<file path="src/rtl/perf_mon_ctrl.sv">
// perf_mon_ctrl: sampling-window controller for branch-predictor event counters with MMIO registers.
// Optional LFSR register at word 7 is built only when PERF_LFSR_EN is defined.
module perf_mon_ctrl #(
    parameter int ADDR_W = 3,
    parameter int CNT_W = 16,
    parameter logic [CNT_W-1:0] WIN_RST = 16'hFFFF
) (
    input  logic              clk,
    input  logic              rst_n,
    input  logic              inc_br_cnt,
    input  logic              inc_hit_cnt,
    input  logic              inc_mispr_cnt,
    input  logic [ADDR_W-1:0] mm_addr,
    input  logic              mm_we,
    input  logic              mm_re,
    input  logic [CNT_W-1:0]  mm_wdata,
    output logic [CNT_W-1:0]  mm_rdata,
    output logic              win_irq,
    output logic              run
);
    typedef enum logic [1:0] {IDLE = 2'd0, RUN = 2'd1, DONE = 2'd2} state_t;
    localparam logic [CNT_W-1:0] MAX = '1;

    state_t state_q, state_d;
    logic [CNT_W-1:0] br_q, hit_q, mis_q, timer_q, window_q;
    logic [CNT_W-1:0] snap_br_q, snap_hit_q, snap_mis_q, snap_cyc_q, rdata_q;
    logic [CNT_W-1:0] br_nx, hit_nx, mis_nx, rd_mux, lfsr_val;
    logic [3:0] status_q, status_d;
    logic cont_q, irq_q, run_q;
    logic ctrl_we, start, stop, clr, cnt_en, win_end, end_evt, snap_evt, restart;

    assign ctrl_we  = mm_we && mm_addr == ADDR_W'(0);
    assign start    = ctrl_we && mm_wdata[0];
    assign stop     = ctrl_we && mm_wdata[1];
    assign clr      = ctrl_we && mm_wdata[2];
    // Strobes count in RUN unless a clear or a plain restart discards this cycle.
    assign cnt_en   = state_q == RUN && !clr && (stop || !start);
    assign win_end  = timer_q == window_q - 1'b1;
    assign end_evt  = cnt_en && !stop && win_end;
    assign snap_evt = cnt_en && (stop || win_end);
    assign restart  = clr || (start && !stop);

    assign br_nx  = br_q + CNT_W'(inc_br_cnt && br_q != MAX);
    assign hit_nx = hit_q + CNT_W'(inc_hit_cnt && hit_q != MAX);
    assign mis_nx = mis_q + CNT_W'(inc_mispr_cnt && mis_q != MAX);

    assign status_d = clr ? 4'b0 :
        (status_q & ~((mm_we && mm_addr == ADDR_W'(6)) ? mm_wdata[3:0] : 4'b0)) |
        {cnt_en && inc_mispr_cnt && mis_q == MAX, cnt_en && inc_hit_cnt && hit_q == MAX,
         cnt_en && inc_br_cnt && br_q == MAX, end_evt};

    assign state_d = clr ? ((start && !stop) ? RUN : state_q) :
                     stop ? IDLE :
                     start ? RUN :
                     (end_evt && !cont_q) ? DONE : state_q;

    always_comb begin
        rd_mux = '0;
        case (mm_addr)
            ADDR_W'(0): rd_mux = {{(CNT_W-4){1'b0}}, cont_q, state_q, 1'b0};
            ADDR_W'(1): rd_mux = window_q;
            ADDR_W'(2): rd_mux = snap_br_q;
            ADDR_W'(3): rd_mux = snap_hit_q;
            ADDR_W'(4): rd_mux = snap_mis_q;
            ADDR_W'(5): rd_mux = snap_cyc_q;
            ADDR_W'(6): rd_mux = {{(CNT_W-4){1'b0}}, status_q};
            default:    rd_mux = lfsr_val;
        endcase
    end

    always_ff @(posedge clk or negedge rst_n) begin
        if (!rst_n) begin
            state_q    <= IDLE;
            run_q      <= 1'b0;
            irq_q      <= 1'b0;
            status_q   <= '0;
            cont_q     <= 1'b0;
            window_q   <= WIN_RST;
            rdata_q    <= '0;
            br_q       <= '0;
            hit_q      <= '0;
            mis_q      <= '0;
            timer_q    <= '0;
            snap_br_q  <= '0;
            snap_hit_q <= '0;
            snap_mis_q <= '0;
            snap_cyc_q <= '0;
        end else begin
            state_q  <= state_d;
            run_q    <= state_d == RUN;
            irq_q    <= end_evt;
            status_q <= status_d;
            if (ctrl_we) cont_q <= mm_wdata[3];
            if (mm_we && mm_addr == ADDR_W'(1)) window_q <= mm_wdata;
            if (mm_re) rdata_q <= rd_mux;
            if (restart || (end_evt && cont_q)) begin
                br_q    <= '0;
                hit_q   <= '0;
                mis_q   <= '0;
                timer_q <= '0;
            end else if (cnt_en) begin
                br_q    <= br_nx;
                hit_q   <= hit_nx;
                mis_q   <= mis_nx;
                timer_q <= timer_q + 1'b1;
            end
            if (clr) begin
                snap_br_q  <= '0;
                snap_hit_q <= '0;
                snap_mis_q <= '0;
                snap_cyc_q <= '0;
            end else if (snap_evt) begin
                snap_br_q  <= br_nx;
                snap_hit_q <= hit_nx;
                snap_mis_q <= mis_nx;
                snap_cyc_q <= timer_q + 1'b1;
            end
        end
    end

`ifdef PERF_LFSR_EN
    logic [15:0] lfsr_q;
    // Fibonacci taps 16,14,13,11 in shift-right form.
    always_ff @(posedge clk or negedge rst_n) begin
        if (!rst_n) lfsr_q <= 16'hACE1;
        else if (mm_we && mm_addr == ADDR_W'(7)) lfsr_q <= (mm_wdata[15:0] == 16'h0) ? 16'hACE1 : mm_wdata[15:0];
        else lfsr_q <= {lfsr_q[0] ^ lfsr_q[2] ^ lfsr_q[3] ^ lfsr_q[5], lfsr_q[15:1]};
    end
    assign lfsr_val = CNT_W'(lfsr_q);
`else
    assign lfsr_val = '0;
`endif

    assign mm_rdata = rdata_q;
    assign win_irq  = irq_q;
    assign run      = run_q;
endmodule

</file>
<file path="config.mk">
export PLATFORM = asap7
export DESIGN_NAME = perf_mon_ctrl
export DESIGN_NICKNAME = d
export VERILOG_FILES = /design/src/rtl/perf_mon_ctrl.sv
export SDC_FILE = /design/constraint.sdc
export NUM_CORES = 1
export LEC_CHECK = 0
export ABC_CLOCK_PERIOD_IN_PS = 275
export BUFFER_PORTS_ARGS = -buffer_cell BUFx4_ASAP7_75t_R
export CAP_MARGIN = 20
export CORE_ASPECT_RATIO = 0.6
export CORE_MARGIN = 2.5
export CORE_UTILIZATION = 40
export CORNER = BC
export DETAILED_ROUTE_END_ITERATION = 10
export PLACE_DENSITY = 0.68
export SETUP_SLACK_MARGIN = 20.0
export SLEW_MARGIN = 40
export SYNTH_ARGS = -nofsm -noshare
export SYNTH_HDL_FRONTEND = slang
export SYNTH_SLANG_ARGS = --single-unit
</file>
<file path="constraint.sdc">
# times in ps, capacitances in fF
create_clock -name clk -period 275 [get_ports clk]
set_clock_uncertainty 5 [all_clocks]
set_input_delay 55 -clock clk [delete_from_list [all_inputs] [get_ports clk]]
set_output_delay 55 -clock clk [all_outputs]
set_load 1 [all_outputs]
</file>
# Yosys cells after proc, flatten, opt, wreduce, memory -nomap -nowiden
# Index checks and enable logic that the tools add are counted.
totals:
  input_bits: 26
  mem_bits_ro: 0
  out_inout_bits: 18
  ramBits: 0
  latch_bits: 0
  wordCells: 96
  mem_count: 0
  register_bits: 169
classes:
  eq_ne: 15
  n_lt_le_gt_ge: 0
  shift: 0
  div_mod_pow: 0
  n_mul: 0
  reduce_logical: 34
  n_bitwise: 3
  addsub: 5
  muxes: 24
ops:
  columns: ["op", "count"]
  rows:
  - ["$mux 16", 16]
  - ["$pmux 16 s7", 1]
  - ["$add 16x1->16", 3]
  - ["$eq 16x16->1 const B", 3]
  - ["$ne 16x16->1 const B", 3]
  - ["$logic_and 1x1->1", 23]
  - ["$add 16x1->16 const B", 1]
  - ["$eq 16x16->1", 1]
  - ["$sub 16x1->16 const B", 1]
  - ["$mux 2", 5]
  - ["$eq 3x3->1 const B", 3]
  - ["$mux 4", 2]
  - ["$eq 3x2->1 const B", 2]
  - ["$and 4x4->4", 1]
  - ["$eq 2x1->1 const B", 2]
  - ["$logic_not 1->1", 4]
  - ["$logic_or 1x1->1", 4]
  - ["$not 4->4", 1]
  - ["$or 4x4->4", 1]
  - ["$reduce_bool 2->1", 2]
  - ["$eq 3x1->1 const B", 1]
  - ["$logic_not 3->1", 1]

# Logic depth before layout (Yosys ltp)
# Gate-level depths: netlist (run 1).
depth:
  depth_word: 14
  ltp_mapped: 12

# Worst setup path before layout (run 1)
# No wires, ideal clock.
synth_timing:
  kind: "register to register"
  from: "reg window_q[7]"
  to: "reg snap_br_q[0]"
  arrival_time_ps: 294.6
  required_time_ps: 254.7
  setup_time_ps: 15.3
  stages_incl_launch_ff: 12
  path_buffers: 4
  path_slack_ps: -39.9
  path_cell_list: "DFFASRHQNx1 > BUFx2 > AND5x1 > AND5x1 > XNOR2x2 > OR5x1 > OR4x1 > AO21x1 > BUFx2 > BUFx3 > BUFx3 > OAI21x1"
synth_via:
  elab_chain_cells: 5
synth_lines:
  columns: ["element", "line_no", "rtl"]
  rows:
  - ["start: declaration", "25", "logic [CNT_W-1:0] br_q, hit_q, mis_q, timer_q, window_q;"]
  - ["start signal: assignment", "94", "if (mm_we && mm_addr == ADDR_W'(1)) window_q <= mm_wdata;"]
  - ["$sub 16x1->16", "38", "assign win_end = timer_q == window_q - 1'b1;"]
  - ["$eq 16x16->1", "38", null]
  - ["$logic_or 1x1->1", "40", "assign snap_evt = cnt_en && (stop || win_end);"]
  - ["$logic_and 1x1->1", "40", null]
  - ["$reduce_bool 2->1 (no source line)", null, null]
  - ["end signal: assignment", "113", "snap_br_q <= br_nx;"]
  - ["end: declaration", "26", "logic [CNT_W-1:0] snap_br_q, snap_hit_q, snap_mis_q, snap_cyc_q, rdata_q;"]
# No other way between the ends.
# A chain may end at the register's enable or synchronous reset.

# Worst setup path after layout (run 1)
layout_timing:
  from: "reg window_q[10]"
  to: "reg snap_hit_q[3]"
layout_via:
  elab_chain_cells: 5
layout_lines:
  columns: ["element", "line_no", "rtl"]
  rows:
  - ["$sub 16x1->16", "38", null]
  - ["$eq 16x16->1", "38", null]
  - ["$logic_or 1x1->1", "40", null]
  - ["$logic_and 1x1->1", "40", null]
  - ["$reduce_bool 2->1 (no source line)", null, null]
  - ["end signal: assignment", "114", "snap_hit_q <= hit_nx;"]
  - ["end: declaration", "26", null]
# No other way between the ends.

==> results by stage, run 1 <==
Power and ir drop:
- VDD sags by at most 0.00773 V.
- In this run the static leakage power is 111 nW.
- The power density normalized to cell area is 20000 nW/um2.

Hold path:
- The path class of the tightest hold or removal check is primary input to asynchronous set/reset pin.

Yosys:
- The biggest area contributor in the post-synthesis netlist is DFFASRHQNx1.
- The share of the Yosys chip area taken by registers is 44.0%.
- A synthesized cell averages 0.149 um2.
- The post-synth design cell area is 146 um2.
- The primary flip-flop cell chosen by synthesis mapping is DFFASRHQNx1.
- For this run, the number of Yosys warnings is 1.
- After synthesis, the cell types taking the most area are DFFASRHQNx1 44%, OR3x1 6.5%, OAI21x1 6.2%, XNOR2x2 5.2%, AND3x1 4.8%.
- The top-area cell type share of the netlist area is 44.0%.
- The number of different library cells in the post-synthesis netlist is 41.
- The instance count of the mapped netlist is 977.
- Synthesis inferred 169 register bits.
- After synthesis, the share of flip-flops with an asynchronous set or reset is 100%.

Die:
- The initial standard-cell utilization of the core is 40.7%.
- The die height is 19.8 um.
- The die footprint is 586 um2.
- The chip width is 29.6 um.
- The count of pins on the block boundary is 44.
- The floorplan row count is 54.
- The total core area is 358 um2.

Placed design:
- Input and output buffers added on the ports amount to 43.
- The pre-CTS setup slack is -18.3 ps.
- The instance area after placement is 172 um2.
- Including well taps, the total number of placed cells is 1401.
- The placed wire-length estimate is 2940 um.
- The placer congestion estimate is 0.593.

Clocking:
- The number of CTS-inserted buffers is 17.
- The clock tree root driver cell is BUFx8.
- CTS built an H-tree with a depth of 4.
- The clock passes through at most 2 buffers.
- The clock tree from TritonCTS is done.
- Clock-pin slew was measured on the worst setup and hold paths at 11 ps.
- The clock insertion delay at the later pin of the skew report is 64 ps.
- The number of sinks driven by the clock tree is 169.

Flow run:
- Across the run, the number of max-cap violations was 0.

Cells and area:
- Summing all multi-input logic gate instances after layout gives 75.0 um2.
- Relative to the synthesized area, the layout overhead comes to 25.4%.
- Measured on the finished design, the core utilization comes to 51.0%.
- Once layout is done, the placed cells without fillers occupy 183 um2.
- The number of antenna diodes in the final layout is 0.
- Summing all flip-flop and latch instances after layout gives 64.1 um2.
- The post-route netlist has 35.8% of its cells at a drive strength greater than 1.
- The number of filler instances in the final layout is 1697.
- The post-layout instance count excluding filler cells is 1451.
- The layout net count is 1356.

Setup path:
- The data required time at the worst endpoint is 314 ps.
- The endpoint identified for the worst register-to-register timing path is snap_hit_q[3].
- The setup check on the worst reg-to-reg path leaves a slack of -27 ps.
- Among all stages on the critical path, the largest delay is contributed by DFFASRHQNx1.
- The worst register-to-register path begins at window_q[10].
- The start-to-end type of the worst setup path is register to register.
- Traced cell by cell, the critical path runs through AND5x2, AND5x1, XNOR2x2, OR5x1, OR4x1, AO21x2, BUFx6f, OR3x1, NAND2x1.
- The worst-case reg-to-reg path depth is 9.
- The maximum fanout encountered on the critical timing path is 15.
- STA puts the critical path data arrival time at 340 ps.
- The largest single stage delay on the critical path is 45 ps.
- The endpoint class of the critical path is a register.
- STA classifies the critical path startpoint as a register.

Route:
- The number of remaining DRC errors is 0.
- The post-detailed-route via-to-cell ratio is 7.80.
- The routed length per instance is 2.65 um.
- For this block, wires on M2 add up to 1530 um.
- The first TritonRoute pass finished after 4 iterations.
- Summed over all nets, wire length on M3 after detailed routing comes to 1530 um.
- Detailed routing inserted a total of 11316 vias.
- Summed over all layers, the routed wires come to 3840 um.
- The detailed-routed wire length on M4 is 702 um.
- The detailed router finished its first iteration with 341 violations.
- The detail route stage leaves a number of antenna-violating nets equal to 0.

Global route:
- The maximum number of pins on one net before global-route repair is 49.
- For this run, the total global-route usage over all layers was measured as 7.77%.
- The number of global-route vias before repair came to 9337.
- The final global-route overflow total is 0.
- The global-route wire length before repair is 5650 um.

Timing:
- The clock period minus final worst setup slack is 302 ps.
- Setup repair after global routing could not meet its margin everywhere.
- For the pin with the worst max-slew slack, the measured transition is 163 ps.
- The max-slew violation count is 0.
- The slack of the critical path is -26.6 ps.
- The setup-violating endpoint count in the final report is 127.
- The headroom to the max-slew limit is 49.2%.
- The worst path uses 110% of the clock period.
- Setup total negative slack on the finished layout was measured at -2331 ps.
- The number of failing hold endpoints at the final stage came to 0.
- The maximum achievable frequency is 3320 MHz.

Outcome:
- The flow ran to the end, but the final reports show violations.
- The checks that failed: setup timing.
-- logic make-up (layout without fill, tap and decap cells) --
kind of cell,Yosys count,after routing,synth area share (%)
XOR/XNOR,81,81,8.92
other,1,169,0.0300
flip-flops,169,169,44.0
AND/OR/NAND/NOR,365,365,23.2
buffers and inverters,124,322,5.26
AO/OA/AOI/OAI,237,237,18.7
-- worst max-delay path: cells and delay by family, from the launching register on --
kind	cells	cell delay, ps
xor gates and xnor gates	1	27
buffers and inverters	1	18
DFF	1	45
and+or+nand+nor	6	158
AOI/OAI and AO/OA	1	23
-- metal layers --
metal	share of wire [%]	up-vias	track usage, %
M1	-	3960	-
M2	40	6369	20.9
M3	40	925	12.2
M4	18	62	3.66
M5	2.2	0	1.60
M6	0	0	0
M7	0	-	0
-- state kept, by name, indices dropped and copies added (netlist names) --
signal / cells
mis_q: 16
br_q: 16
window_q: 16
state_q: 2
cont_q: 1
snap_hit_q: 16
snap_br_q: 16
win_irq: 1
hit_q: 16
snap_mis_q: 16
run: 1
status_q: 4
timer_q: 16
snap_cyc_q: 16
mm_rdata: 16
-- synth_stat cells (2+ instances only) --
cell type    count
DFFASRHQNx1    169
OR3x1          108
AND3x1          80
OAI21x1         78
AO21x1          59
INVx1           56
BUFx2           54
XNOR2x2         47
NOR2x1          46
NAND2x1         33
XOR2x2          33
AND2x2          23
AOI21x1         23
OR2x2           20
OA211x2         19
OA21x2          19
OR4x1           18
OA22x2          16
OA222x2         14
BUFx3           13
AND4x1           7
NOR3x1           6
AND5x1           4
NAND3x1          3
OAI22x1          3
OR3x4            3
OR5x1            3
AND2x4           2
AO32x1           2
AOI211x1         2
OR2x4            2
OR3x2            2
OR5x2            2
-- how the worst max path moves through the flow --
stage | endpoint | depth (start not counted) | startpoint | slack (ps)
3_5_place_dp | snap_mis_q[15] | 10 | window_q[1] | -18
3_3_place_gp | snap_mis_q[15] | 10 | window_q[1] | -16
2_1_floorplan | snap_br_q[13] | 10 | window_q[0] | -28
6_report | snap_hit_q[3] | 9 | window_q[10] | -27
4_1_cts | mis_q[7] | 9 | window_q[10] | -24
5_1_grt | br_q[3] | 10 | window_q[0] | -30
-- power by group --
group	total, mW	switching, mW	leakage [nW]	internal, mW
logic	1.39	0.611	85.6	0.777
registers	1.21	0.178	18.6	1.03
clock network	1.06	0.436	6.61	0.628
-- cell usage in the layout (no fill, tap or decap), types with 4 or more instances in the layout --
cell         instances
DFFASRHQNx1        169
INVx1               55
AND2x2              18
OR4x1               18
OA21x2              19
AND2x4               7
NAND2x1             30
TIEHIx1            169
OA211x2             19
NOR3x1               6
OA22x2              16
BUFx16f             16
AND3x1              78
OR2x2               20
BUFx4               43
OAI21x1             78
AND4x1               7
INVx3                4
BUFx3              150
XOR2x2              33
INVx5                4
BUFx6f              37
XNOR2x2             47
OR3x1              108
NOR2x1              46
OA222x2             14
AOI21x1             23
AO21x1              58
-- layout make-up --
type                       instances  share of cell area [%]
tap                              108                    1.72
tie                              169                    4.04
multi-input combinational        683                    41.1
sequential                       169                    35.1
clock inverter                    12                   0.702
inverter                          56                    1.35
timing repair buffer             234                    12.9
clock buffer                      20                    3.17
-- per-stage QoR --
stage | hold WS (ps) | power, mW
after detailed placement | 34.6 | 2.58
after floorplan | 24.2 | 2.21
after global placement | 34.4 | 2.57
final | 3.38 | 3.66
after CTS | 0.657 | 3.64
after global routing | 3.98 | 3.76
-- what timing repair did --
action                     4_1_cts  5_1_grt
hold endpoints to repair         2        0
setup endpoints to repair      132      132
cloned                           4        1
gates resized for setup         23       15
hold buffers                     1        0
pin swaps                       13       11
setup buffers                    4        8
No activity file was read; power rests on OpenSTA's default activity.
==> inputs of run 2 (changes only) <==
--- a/config.mk
+++ b/config.mk
@@ -5,7 +5,7 @@
 export SDC_FILE = /design/constraint.sdc
 export NUM_CORES = 1
 export LEC_CHECK = 0
-export ABC_CLOCK_PERIOD_IN_PS = 275
+export ABC_CLOCK_PERIOD_IN_PS = 353
 export BUFFER_PORTS_ARGS = -buffer_cell BUFx4_ASAP7_75t_R
 export CAP_MARGIN = 20
 export CORE_ASPECT_RATIO = 0.6
@@ -13,7 +13,7 @@
 export CORE_UTILIZATION = 40
 export CORNER = BC
 export DETAILED_ROUTE_END_ITERATION = 10
-export PLACE_DENSITY = 0.68
+export PLACE_DENSITY = 0.66
 export SETUP_SLACK_MARGIN = 20.0
 export SLEW_MARGIN = 40
 export SYNTH_ARGS = -nofsm -noshare
==> constraint.sdc (replaced) <==
# times in ps, capacitances in fF
create_clock -name clk -period 353 [get_ports clk]
set_clock_uncertainty 5 [all_clocks]
set_input_delay 70.6 -clock clk [delete_from_list [all_inputs] [get_ports clk]]
set_output_delay 70.6 -clock clk [all_outputs]
set_load 1 [all_outputs]
==> run 2 against run 1 <==
Net effect:
- the flow now finishes without violations
- highest routed layer unchanged
- largest cell class unchanged
- clock power shrank 19%
- cell area shrank 8.6%
- utilization shrank 4.4 points
- sequential cell count is the same
- via count shrank 7.3%
- final cell count shrank 10%
- combinational power shrank 37%
- die area is the same
- setup slack gained 47 ps
==> results by stage, run 2 (same netlist as run 1, synthesis figures left out) <==
Route:
- The violation count after the first detailed-route iteration was 244 (was 341).
- The number of remaining DRC errors is 0 (unchanged).
- The first-pass iteration count of the detailed router is 4 (unchanged).
- The detailed-routed wire length on M4 is 585 um (was 702 um).
- The remaining number of nets flagged by the antenna check after routing is 0 (unchanged).
- The M3 wire length is 1470 um (was 1530 um).
- The M2 wire length is 1450 um (was 1530 um).
- The routed length per instance is 2.76 um (was 2.65 um).
- The final wirelength was 3580 um (was 3840 um).
- The post-detailed-route via-to-cell ratio is 8.08 (was 7.80).
- The total number of vias was 10495 (was 11316).

Clocking:
- The post-cts resize count is 0 (was 23).
- The quantity of hold-fixing buffers added after cts came to 0 (was 1).
- The number of sinks driven by the clock tree is 169 (unchanged).
- The clock tree from TritonCTS is done (unchanged).
- The number of CTS-inserted buffers is 17 (unchanged).
- The largest buffer count on any clock path is 2 (unchanged).
- The clock tree root driver cell is BUFx8 (unchanged).
- The total number of H-tree levels was 4 (unchanged).
- The number of setup buffers added after CTS is 0 (was 4).
- The clock transition at the registers of the reported paths came to 12 ps (was 11 ps).
- The clock insertion delay at the later pin of the skew report is 63 ps (was 64 ps).

Flow run:
- The max-cap violation count is 0 (unchanged).

Timing:
- The max-slew violation count came to 0 (unchanged).
- The clock period minus final worst setup slack is 333 ps (was 302 ps).
- The ratio of final minimum period to clock period came to 94.3% (was 110%).
- The number of failing hold endpoints at the final stage is 0 (unchanged).
- The aggregate negative setup slack was 0 ps (was -2331 ps).
- The setup-violating endpoint count in the final report is 0 (was 127).
- Setup repair after global routing missed its margin: false (was true).
- The maximum achievable frequency came to 3000 MHz (was 3320 MHz).
- The headroom to the max-slew limit is 59.4% (was 49.2%).
- The transition at the pin with the smallest max-transition slack is 130 ps (was 163 ps).

Placed design:
- The placed wire-length estimate was 2670 um (was 2940 um).
- The placer congestion estimate was 0.571 (was 0.593).
- The instance area after placement is 159 um2 (was 172 um2).
- The number of input and output port buffers inserted was 43 (unchanged).

Setup path:
- The kind of start point of the critical path is a register (unchanged).
- The endpoint class of the critical path is a register (unchanged).
- The start-to-end type of the worst setup path is register to register (unchanged).
- The cell at the slowest stage of the critical path is DFFASRHQNx1 (unchanged).
- The data required time at the worst endpoint is 393 ps (was 314 ps).
- The maximum fanout encountered on the critical timing path was 59 (was 15).
- The biggest cell delay along the critical path is 50 ps (was 45 ps).
- The arrival time at the worst endpoint is 373 ps (was 340 ps).
- Cell Chain, Critical Path: AND4x2, AND5x1, XNOR2x2, OR5x1, OR4x1, AOI21x1, BUFx24, OA211x2, AO21x1 (was AND5x2, AND5x1, XNOR2x2, OR5x1, OR4x1, AO21x2, BUFx6f, OR3x1, NAND2x1).

Global route:
- The overall global routing resource usage is 7.22% (was 7.77%).
- The global-route wire length before repair is 5290 um (was 5650 um).
- The M3 track demand over resource in global routing is 11.7% (was 12.2%).
- The final global-route overflow total is 0 (unchanged).
- The layer carrying the most global-route usage is M2 (unchanged).
- The number of global-route vias before repair is 8772 (was 9337).
- The M2 usage in global routing came to 19.3% (was 20.9%).
- The M4 routing resource usage after global routing came to 3.29% (was 3.66%).
- The maximum number of pins on one net before global-route repair is 62 (was 49).

Power and ir drop:
- The power density normalized to cell area is 16400 nW/um2 (was 20000 nW/um2).
- The leakage component of the power is 89.8 nW (was 111 nW).
- The maximum VDD drop is 0.00534 V (was 0.00773 V).
- The total power draw is 2.73 mW (was 3.66 mW).

Cells and area:
- The number of diodes added for antenna fixing came to 0 (unchanged).
- Most used cells in the layout excluding fill and tap cells: 169 x DFFASRHQNx1, 169 x TIEHIx1, 108 x OR3x1, 80 x AND3x1, 78 x OAI21x1 (was 169 x DFFASRHQNx1, 169 x TIEHIx1, 150 x BUFx3, 108 x OR3x1).
- The post-synthesis to final-layout area growth was 14.7% (was 25.4%).
- The share of layout cells above drive strength 1 is 27.0% (was 35.8%).
- The layout net count is 1204 (was 1356).
- The design area was 167 um2 (was 183 um2).

Die:
- The die height is 19.8 um (unchanged).
- The chip width was 29.6 um (unchanged).
- The total core area came to 358 um2 (unchanged).
- The die footprint came to 586 um2 (unchanged).
- The floorplan row count came to 54 (unchanged).
- The initial standard-cell utilization of the core came to 40.7% (unchanged).
- The count of pins on the block boundary came to 44 (unchanged).

Hold path:
- The type of the worst min-delay path is primary input to asynchronous set/reset pin (unchanged).

Outcome:
- Status: complete, no violations (was finished with violations).
## run 2: critical path: cells and delay by family, from the launching register on
family / cells / cell delay, ps
AOI/OAI and AO/OA: 3 / 57
xor gates and xnor gates: 1 / 27
buffers and inverters: 1 / 24
DFF: 1 / 50
and+or+nand+nor: 4 / 129
## run 2: final timing paths
kind / slack (ps) / cells past startpoint / start / endpoint
min in group clk: 21 / 2 / mm_wdata[6] / window_q[6]
max in group asynchronous: 237 / 2 / rst_n / window_q[4]
max reg2reg: 20 / 9 / window_q[1] / snap_mis_q[0]
max: 20 / 9 / window_q[1] / snap_mis_q[0]
min reg2reg: 34 / 1 / mm_rdata[4] / mm_rdata[4]
min: 14 / 1 / rst_n / mis_q[3]
## run 2: metal layers
layer / share of wire (%) / up-vias
M1: - / 3657
M2: 40 / 5976
M3: 41 / 798
M4: 16 / 64
M5: 2.2 / 0
M6: 0 / 0
M7: 0 / -
## run 2: where the power goes
| part | switching (mW) | internal (mW) | leakage [nW] | total [mW] |
|---|---|---|---|---|
| Clock | 0.325 | 0.538 | 6.99 | 0.863 |
| Combinational | 0.379 | 0.492 | 64.2 | 0.871 |
| Sequential | 0.198 | 0.802 | 18.6 | 1.00 |
## run 2: area by class of cell
type | count | area [um2]
well taps | 108 | 3.15
flip-flops and latches | 169 | 64.1
fillers | 1739 | 191
clock buffers | 24 | 6.55
clock inverters | 8 | 0.685
repair buffers | 82 | 8.85
inverters | 56 | 2.45
multi-input cells | 683 | 74.0
tie cells | 169 | 7.39
## run 2: metrics by stage
step	std cells	utilization, %	setup slack [ps]	hold slack, ps
2_1_floorplan	1145	-	33.7	32.4
4_1_cts	1298	46.5	27.0	19.7
5_1_grt	1299	46.7	20.2	13.7
3_5_place_dp	1266	44.5	25.5	33.7
3_3_place_gp	1266	44.5	29.4	34.2
6_report	1299	46.7	20.2	14.0
